## config.mk

```make
export PLATFORM = ihp-sg13g2
export DESIGN_NAME = uart_rx_top
export DESIGN_NICKNAME = d
export VERILOG_FILES = /design/src/rtl/uart_rx_top_pkg.sv /design/src/rtl/baudrate_generator.sv /design/src/rtl/uart_rx.sv /design/src/rtl/uart_rx_top.sv
export SDC_FILE = /design/constraint.sdc
export NUM_CORES = 1
export LEC_CHECK = 0
export CAP_MARGIN = 15
export CELL_PAD_IN_SITES_DETAIL_PLACEMENT = 1
export CELL_PAD_IN_SITES_GLOBAL_PLACEMENT = 1
export CORE_UTILIZATION = 52
export CTS_BUF_LIST = sg13g2_buf_4 sg13g2_buf_8 sg13g2_buf_16
export CTS_CLUSTER_SIZE = 7
export DETAILED_ROUTE_END_ITERATION = 8
export DONT_BUFFER_PORTS = 1
export GPL_ROUTABILITY_DRIVEN = 0
export PLACE_DENSITY_LB_ADDON = 0.1
export SLEW_MARGIN = 20
export SYNTH_ARGS = -nofsm -noshare
export SYNTH_HDL_FRONTEND = slang
export SYNTH_SLANG_ARGS = --single-unit
```

## constraint.sdc

```tcl
create_clock -name clk -period 1.8 [get_ports clk]
set_input_delay 0.18 -clock clk [delete_from_list [all_inputs] [get_ports clk]]
set_output_delay 0.18 -clock clk [all_outputs]
set_load 0.1 [all_outputs]
```

## src/rtl/uart_rx_top_pkg.sv

```systemverilog
// uart_rx_top_pkg: receiver state encoding, default parameters and tick divisor helper
package uart_rx_top_pkg;
   typedef enum logic [1:0] {
      IDLE  = 2'd0,
      START = 2'd1,
      DATA  = 2'd2,
      STOP  = 2'd3
   } state_t;
   localparam int DEF_NB_DATA      = 32;
   localparam int DEF_NB_STOP      = 16;
   localparam int DEF_BAUD_RATE    = 19200;
   localparam int DEF_CLK_FREQ     = 50_000_000;
   localparam int DEF_OVERSAMPLING = 16;
   function automatic int tick_div(input int clk_freq, input int baud_rate, input int oversampling);
      return clk_freq / (baud_rate * oversampling);
   endfunction
endpackage

```

## src/rtl/baudrate_generator.sv

```systemverilog
// baudrate_generator: free-running divider producing a one-clk oversampling tick every DIV clks
module baudrate_generator import uart_rx_top_pkg::*; #(
   parameter int CLK_FREQ     = DEF_CLK_FREQ,
   parameter int BAUD_RATE    = DEF_BAUD_RATE,
   parameter int OVERSAMPLING = DEF_OVERSAMPLING
)(
   input  logic clk,
   input  logic i_rst_n,
   output logic o_tick
);
   localparam int DIV = tick_div(CLK_FREQ, BAUD_RATE, OVERSAMPLING);
   localparam int CW  = DIV > 1 ? $clog2(DIV) : 1;
   localparam logic [CW-1:0] LAST = CW'(DIV - 1);
   logic [CW-1:0] cnt;
   always_ff @(posedge clk or negedge i_rst_n)
      if (!i_rst_n) cnt <= '0;
      else          cnt <= (cnt == LAST) ? '0 : cnt + CW'(1);
   // gated by reset so the strobe is low while reset is held even when DIV is 1
   assign o_tick = i_rst_n && (cnt == LAST);
endmodule

```

## src/rtl/uart_rx.sv

```systemverilog
// uart_rx: tick-driven receiver FSM sampling mid-bit, LSB first, stop level ignored
module uart_rx import uart_rx_top_pkg::*; #(
   parameter int NB_DATA      = DEF_NB_DATA,
   parameter int NB_STOP      = DEF_NB_STOP,
   parameter int OVERSAMPLING = DEF_OVERSAMPLING
)(
   input  logic               clk,
   input  logic               i_rst_n,
   input  logic               i_tick,
   input  logic               i_data,
   output logic [NB_DATA-1:0] o_data,
   output logic               o_rxdone
);
   localparam int SMAX = NB_STOP > OVERSAMPLING ? NB_STOP : OVERSAMPLING;
   localparam int SW   = SMAX > 1 ? $clog2(SMAX) : 1;
   localparam int NW   = NB_DATA > 1 ? $clog2(NB_DATA) : 1;
   localparam logic [SW-1:0] S_MID  = SW'(OVERSAMPLING / 2 - 1);
   localparam logic [SW-1:0] S_BIT  = SW'(OVERSAMPLING - 1);
   localparam logic [SW-1:0] S_STOP = SW'(NB_STOP - 1);
   localparam logic [NW-1:0] N_LAST = NW'(NB_DATA - 1);
   state_t             state, state_nxt;
   logic [SW-1:0]      s, s_nxt;
   logic [NW-1:0]      n, n_nxt;
   logic [NB_DATA-1:0] shreg, sh_nxt;
   logic               done;
   always_ff @(posedge clk or negedge i_rst_n)
      if (!i_rst_n) begin
         state    <= IDLE;
         s        <= '0;
         n        <= '0;
         shreg    <= '0;
         o_data   <= '0;
         o_rxdone <= 1'b0;
      end else begin
         state    <= state_nxt;
         s        <= s_nxt;
         n        <= n_nxt;
         shreg    <= sh_nxt;
         o_data   <= done ? shreg : o_data;
         o_rxdone <= done;
      end
   always_comb begin
      state_nxt = state;
      s_nxt     = s;
      n_nxt     = n;
      sh_nxt    = shreg;
      case (state)
         IDLE:
            if (!i_data) begin
               state_nxt = START;
               s_nxt     = '0;
            end
         START:
            if (i_tick) begin
               if (s == S_MID) begin
                  // a line that is high again at mid start bit was only a glitch
                  state_nxt = i_data ? IDLE : DATA;
                  s_nxt     = '0;
                  n_nxt     = '0;
               end else
                  s_nxt = s + SW'(1);
            end
         DATA:
            if (i_tick) begin
               if (s == S_BIT) begin
                  s_nxt  = '0;
                  sh_nxt = {i_data, shreg[NB_DATA-1:1]};
                  if (n == N_LAST) state_nxt = STOP;
                  else             n_nxt     = n + NW'(1);
               end else
                  s_nxt = s + SW'(1);
            end
         STOP:
            if (i_tick) begin
               if (s == S_STOP) begin
                  state_nxt = IDLE;
                  s_nxt     = '0;
               end else
                  s_nxt = s + SW'(1);
            end
         default: state_nxt = IDLE;
      endcase
   end
   always_comb done = (state == STOP) && i_tick && (s == S_STOP);
endmodule

```

## src/rtl/uart_rx_top.sv

```systemverilog
// uart_rx_top: UART receiver with oversampling tick generator and 2-flop input synchronizer
module uart_rx_top import uart_rx_top_pkg::*; #(
   parameter int NB_DATA      = DEF_NB_DATA,
   parameter int NB_STOP      = DEF_NB_STOP,
   parameter int BAUD_RATE    = DEF_BAUD_RATE,
   parameter int CLK_FREQ     = DEF_CLK_FREQ,
   parameter int OVERSAMPLING = DEF_OVERSAMPLING
)(
   input  logic               clk,
   input  logic               i_rst_n,
   input  logic               i_data,
   output logic               o_tick,
   output logic [NB_DATA-1:0] o_data,
   output logic               o_rxdone
);
   logic [1:0] sync;
   logic       rx;
   // resets to idle-high so reset release never looks like a start bit
   always_ff @(posedge clk or negedge i_rst_n)
      if (!i_rst_n) sync <= 2'b11;
      else          sync <= {sync[0], i_data};
   assign rx = sync[1];
   baudrate_generator #(
      .CLK_FREQ(CLK_FREQ),
      .BAUD_RATE(BAUD_RATE),
      .OVERSAMPLING(OVERSAMPLING)
   ) u_baud (
      .clk(clk),
      .i_rst_n(i_rst_n),
      .o_tick(o_tick)
   );
   uart_rx #(
      .NB_DATA(NB_DATA),
      .NB_STOP(NB_STOP),
      .OVERSAMPLING(OVERSAMPLING)
   ) u_rx (
      .clk(clk),
      .i_rst_n(i_rst_n),
      .i_tick(o_tick),
      .i_data(rx),
      .o_data(o_data),
      .o_rxdone(o_rxdone)
   );
endmodule

```

==> summary.txt, run 1 <==
Critical path
  – Critical Path Fanout Max: ~90
  – Crit path kind: input port to flip-flop
  – CP max stage delay: ~0.40 ns
  – CP Buf/Inv Count: 4
  – CP Capture Type: flip-flop
  – Cell mode on critical path: buf_1
  – Crit path max-delay cell type: dlygate4sd3_1
  – Worst Path Arrival: approximately 2 ns
  – Worst-path cell chain: dlygate4sd3_1 > buf_16 > and2_2 > nand3_1 > nor4_2 > buf_1 > buf_1 > mux2_1
  – Top delay family on crit path: buffers and inverters
  – Worst endpoint required time: about 2.1 ns
  – Startpoint Class: input port

Clock network
  – CTS Buf Count: 17
  – CTS sink cnt: 86
  – CTS tree: built
  – CTS max path bufs: 2
  – # H-tree levels: 4
  – Root Driver: buf_4
  – Clk pin slew, worst setup/hold paths: around 0.040 ns
  – Worst-Skew Late Latency: 0.45 ns

Worst hold path
  – Hold WC Path Type: input port to flip-flop

Outcome
  – Outcome: finished, violations left
  – Failing checks: fanout limit

Timing
  – Slew @ Worst Pin: 0.453 ns
  – Clock skew: slightly below 0.004 ns
  – Achievable frequency: 607 MHz
  – Max-fanout violation count: 2
  – Max-slew violation count: 0
  – Post-route clock period utilization: between 90% and 100%
  – Post-Route Setup TNS: 0 ns
  – Min Tclk post-route: 1.65 ns
  – RSZ-0062 raised after global routing: no
  – Final hold viol count: 0
  – Final setup fails: 0
  – Worst slew margin: 81.9%

Synthesis
  – Top cells by area, synth: dfrbpq_1 (65%), mux2_1 (17%), and4_1 (1.6%)
  – Syn Inst Count: ~260
  – Synth Register Bits: 86
  – Synth Area per Inst: roughly 25 um2
  – Cell taking the most area after synthesis: dfrbpq_1
  – Most numerous cell in the Yosys netlist: dfrbpq_1
  – Synth cell count leaders: dfrbpq_1 (86), mux2_1 (62), inv_1 (14)
  – Post-synth top area share: 64.7%
  – Ys flop type: dfrbpq_1
  – Post-synth design cell area: between 6000 and 7000 um2
  – Synth Net Count: between 200 and 300
  – Netlist cell types: 29
  – Sequential area share after synthesis: between 60% and 70%
  – Yosys synthesis warning count: 1

Power
  – Net switching power: between 600 and 700 uW
  – Sw frac: around 14%
  – Int Power: just under 4 mW
  – Leakage: ~330 nW
  – Maximum vdd drop: about 6300 uV
  – Clock Power Share: between 40 and 50%
  – Pwr Density: 613 nW/um2
  – Sequential power share: 56.0%
  – Gate power share: less than 1%

Job
  – Max-cap violations: 0

GRT
  – Vias in the first global route: roughly 2200
  – Largest net degree at the start of global routing: 92
  – Tot GR Track Use: under 10%
  – Grt ovf: 0
  – Initial antenna violation count: 0
  – First-pass GRT wire length: ~14000 um

Die
  – Die Height: between 100 and 150 um
  – DIE AREA: around 22000 um2
  – DIE WIDTH: roughly 150 um
  – # IOs: 37
  – Standard-cell row count: 29
  – Core Area: ~12000 um2
  – Tap cells: 0
  – Initial Utilization: a little over half

Layout
  – Fill count: approximately 650
  – Diodes inserted: 0
  – Area Overhead vs Synth: 13.8%
  – Layout Nets: between 200 and 300
  – Fin util: between 60% and 70%
  – Share of layout cells above drive strength 1: between 10% and 20%
  – Design area: 7410 um2

Routing
  – Final ANT Viol Nets: 0
  – Vias: ~2000
  – Drt drc: 0
  – DRT Pass-1 Iters: 4
  – DR WL/cell: roughly 30 um
  – Number of vias per cell: just under 7
  – Initial DRC count: approximately 130
  – Total routed wirelength: just under 9000 um

Place
  – Port buffer count: 0
  – HPWL Detailed: 5810 um
  – Placed inst area: around 6500 um2
-- cell type report --
class                      count  area, um2  share of cell area (%)
clock inverter                10       54.4                   0.734
timing repair buffer          20        261                    3.53
inverter                      14       76.2                    1.03
multi-input combinational    151       2070                    27.9
sequential                    86       4210                    56.8
clock buffer                  17        740                    9.99
-- worst register-to-register path: cells and delay by family (launching register included) --
kind / cells / stage delay [ns]
buffers and inverters: 2 / 0.40
flip-flops: 1 / 0.21
AND/OR/NAND/NOR: 3 / 0.55
multiplexers: 1 / 0.21
-- power by group through the flow --
stage | combinational, mW | sequential (mW) | clock (mW)
5_1_grt | 0.0419 | 2.54 | 2.08
6_report | 0.0379 | 2.54 | 1.96
2_1_floorplan | 0.00563 | 2.57 | 0
4_1_cts | 0.00852 | 2.54 | 1.99
3_3_place_gp | 0.00711 | 2.57 | 0
3_5_place_dp | 0.00718 | 2.57 | 0
-- sequential cells by signal (all words and copies together) (netlist names) --
name / flops
sync: 2
u_baud.cnt: 8
u_rx.n: 5
u_rx.o_data: 32
u_rx.o_rxdone: 1
u_rx.s: 4
u_rx.shreg: 32
u_rx.state: 2
-- layer usage --
layer	global-route usage, %	vias to the layer above	wire length, um
Metal5	0	-	0
Metal1	-	1068	-
Metal4	0	0	61
Metal3	9.36	11	4030
Metal2	14.8	931	4700
-- worst paths after layout --
check	start	end	slack, ns	depth (start not counted)
max in group asynchronous	i_rst_n	u_rx.o_data[5]	1.28	2
worst min-delay path	i_rst_n	u_rx.n[1]	0.13	4
min in group asynchronous	i_rst_n	u_rx.n[3]	0.46	2
worst max register to register	u_rx.s[0]	u_rx.o_data[5]	0.30	6
worst max-delay path	i_rst_n	u_rx.o_data[5]	0.15	8
worst min register to register	sync[0]	sync[1]	0.19	0
-- what timing repair did --
action	4_1_cts	5_1_grt
setup endpoints to repair	0	1
hold buffers	2	2
endpoints found under the hold margin	88	89
gates resized for setup	0	2
setup buffers	0	0
-- through the flow --
step / setup WS [ns] / hold slack, ns / instances / power [mW]
final: 0.152 / 0.125 / 298 / 4.54
after global routing: 0.0282 / 0.118 / 298 / 4.67
after CTS: 0.0836 / -0.143 / 296 / 4.55
after detailed placement: 0.269 / 0.186 / 267 / 2.58
after global placement: 0.282 / 0.186 / 267 / 2.58
after floorplan: 0.432 / 0.184 / 264 / 2.58
-- placed cells by master (no fill, tap or decap), drive strengths merged, types with 3 or more instances in the layout --
cell type	n
nor2b	7
nand2	7
nand4	8
o21ai	9
mux2	65
nand3	8
nor4	3
inv	24
buf	34
a22oi	6
dfrbpq	86
a21oi	5
and4	7
xnor2	5
and2	4
dlygate4sd3	3
nor2	11
-- kinds of logic after synthesis --
kind of cell,count (synthesis),synth area share (%)
flip-flops,86,64.7
multiplexers,65,18.2
buffers and inverters,27,3.57
XOR/XNOR,6,1.34
AO/OA/AOI/OAI,21,3.17
AND/OR/NAND/NOR,59,9.03
(Power assumes the default switching activity.)
==> inputs of run 2 (changes only) <==
Settings changed: CORE_ASPECT_RATIO from default to 0.7.
==> run 2 against run 1 <==
  * The flow still finishes with violations (fanout limit)
  * Count of clock-buffer cells in the layout did not move
  * Clock power about the same
  * Worst hold slack improved by 0.014 ns
  * Maximum frequency fell by 1.1%
  * Sequential share of layout area shrank 0.24 points
  * Routed wire length grew 6.7%
  * Clock skew is 0.00068 ns higher
  * First-iteration DRC count decreased by 7.8%
  * Global-route usage up 0.31 points
==> summary.txt, run 2 (same netlist as run 1, synthesis figures left out) <==
Outcome
  – Outcome: finished, violations left
  – Failing checks: fanout limit

Power
  – Pwr Density: 613 nW/um2 (about the same)
  – Leakage: 324 nW (-2.6%)
  – Maximum vdd drop: 4510 uV (-29%)

Die
  – Die Height: 129 um (-12%)
  – DIE AREA: 21700 um2 (+0.58%)
  – DIE WIDTH: 169 um (+15%)
  – Tap cells: 0 (unchanged)
  – Initial Utilization: 53.8% (+0.45 points)
  – # IOs: 37 (unchanged)
  – Standard-cell row count: 24 (-17%)
  – Core Area: 12100 um2 (-0.83%)

Routing
  – Initial DRC count: 118 (-7.8%)
  – DR WL/cell: 31.0 um (+4.9%)
  – Drt drc: 0 (unchanged)
  – Number of vias per cell: 6.70 (-0.67%)
  – Vias: 2030 (+1.0%)
  – Final ANT Viol Nets: 0 (unchanged)
  – Metal3 WL post-DR: 4700 um (+16%)
  – DRT Pass-1 Iters: 4 (unchanged)
  – Total routed wirelength: 9390 um (+6.7%)
  – DRT Metal2 WL: 4690 um (-0.28%)
  – Metal4 routed WL: 2 um (-97%)

Clock network
  – Clk pin slew, worst setup/hold paths: 0.04 ns (about the same)
  – CTS Buf Count: 17 (unchanged)
  – CTS tree: built
  – Root Driver: buf_4
  – # H-tree levels: 4 (unchanged)
  – Worst-Skew Late Latency: 0.45 ns (about the same)
  – CTS max path bufs: 2 (unchanged)
  – CTS sink cnt: 86 (unchanged)

Timing
  – Clock skew: 0.00453 ns (+0.000676 ns)
  – Max-fanout violation count: 2 (unchanged)
  – Post-route clock period utilization: 92.6% (+1.1 points)
  – Min Tclk post-route: 1.67 ns (+0.0190 ns)
  – Achievable frequency: 600 MHz (-1.1%)
  – RSZ-0062 raised after global routing: no
  – Max-slew violation count: 0 (unchanged)
  – Final setup fails: 0 (unchanged)
  – Post-Route Setup TNS: 0 ns (unchanged)
  – Worst slew margin: 81.7% (-0.26 points)
  – Final hold viol count: 0 (unchanged)
  – Slew @ Worst Pin: 0.460 ns (+0.00661 ns)

Worst hold path
  – Hold WC Path Type: input port to flip-flop

GRT
  – First-pass GRT wire length: 14800 um (+3.3%)
  – GRT busiest layer: Metal2
  – Tot GR Track Use: 6.19% (+0.31 points)
  – Global routing usage on Metal4: 0% (unchanged)
  – Metal3 Usage GRT: 10.8% (+1.4 points)
  – Largest net degree at the start of global routing: 92 (unchanged)
  – GR Layer Usage Metal2: 14.4% (-0.40 points)
  – Vias in the first global route: 2292 (+3.1%)
  – Initial antenna violation count: 0 (unchanged)
  – Grt ovf: 0 (unchanged)

Critical path
  – Startpoint Class: flip-flop
  – Worst-path cell chain: nor2b_2 > and4_1 > buf_1 > buf_1 > nand3_1 > dlygate4sd3_1 > a22oi_1
  – Crit path max-delay cell type: dlygate4sd3_1
  – Critical Path Fanout Max: 7 (-92%)
  – CP Capture Type: flip-flop
  – Worst Path Arrival: 1.99 ns (about the same)
  – Cell mode on critical path: buf_1
  – Crit path kind: flip-flop to flip-flop
  – CP max stage delay: 0.39 ns (about the same)
  – Worst endpoint required time: 2.13 ns (about the same)

Layout
  – Area of the multi-input gates: 2070 um2 (unchanged)
  – Reg area: 4210 um2 (unchanged)
  – Largest regs: u_rx.o_data (32), u_rx.shreg (32), u_baud.cnt (8)
  – Commonest cells after routing, fill and taps aside: dfrbpq_1 (86), mux2_1 (62), inv_1 (24), buf_16 (17), buf_1 (15)
  – Diodes inserted: 0 (unchanged)
  – Layout Nets: 298 (+1.7%)
  – Commonest non-fill, non-tap cell in the layout: dfrbpq_1
  – Fill count: 641 (-1.2%)
  – Fin util: 61.5% (+0.76 points)
  – Share of layout cells above drive strength 1: 9.90% (-0.84 points)
  – Area Overhead vs Synth: 14.3%

Place
  – Port buffer count: 0 (unchanged)
  – HPWL Detailed: 6050 um (+4.2%)

Job
  – Max-cap violations: 0 (unchanged)
run 2: changes by cell type in the layout (fill, tap and decap cells not counted):
| cell | change |
|---|---|
| buf_1 | +5 |
| dlygate4sd3_1 | +2 |
| buf_4 | -1 |
| buf_8 | -1 |
run 2: worst paths after layout:
check / from / to / slack [ns] / cells past startpoint
setup / recovery: u_baud.cnt[0] / u_rx.s[0] / 0.13 / 7
hold / removal: i_data / sync[0] / 0.14 / 2
setup reg to reg: u_baud.cnt[0] / u_rx.s[0] / 0.13 / 7
hold reg to reg: sync[0] / sync[1] / 0.19 / 0
max in group asynchronous: i_rst_n / u_rx.o_data[3] / 1.22 / 2
min in group asynchronous: i_rst_n / u_rx.shreg[19] / 0.52 / 2
run 2: metal layers:
| metal | part of all wire (%) | up-vias |
|---|---|---|
| Metal5 | 0 | - |
| Metal4 | 0.021 | 0 |
| Metal3 | 50 | 2 |
| Metal2 | 50 | 959 |
| Metal1 | - | 1069 |
run 2: what timing repair did:
item                                    CTS  global route
gates resized for setup                   1             1
setup buffers                             0             1
endpoints found under the setup margin    1             1
hold buffers                              4             2
hold endpoints to repair                 89            86
run 2: cell type report:
type	instances	area share, %
clock buffer	17	9.95
timing repair buffer	25	3.92
clock inverter	10	0.731
sequential	86	56.6
inverter	14	1.02
multi-input combinational	151	27.8
run 2: worst max-delay path, delay by kind of cell (launching register included):
family                 cells  cell delay (ns)
AOI/OAI and AO/OA          1             0.08
buffers and inverters      3             0.73
DFF                        1             0.25
and+or+nand+nor            3             0.47
run 2: metrics by stage:
stage	cells	area, um2	hold slack (ns)	total power [mW]	worst slack (ns)
after floorplan	264	6510	0.184	2.58	0.432
after global placement	269	6510	0.185	2.58	0.278
after detailed placement	269	6510	0.185	2.58	0.244
after CTS	300	7370	-0.156	4.56	0.0300
after global routing	303	7440	0.111	4.68	0.0322
final	303	7440	0.140	4.56	0.133
run 2: power breakdown:
group | total, mW | switching [mW] | internal (mW)
combinational | 0.0412 | 0.0299 | 0.0112
clock | 1.98 | 0.605 | 1.37
sequential | 2.54 | 0.000806 | 2.54
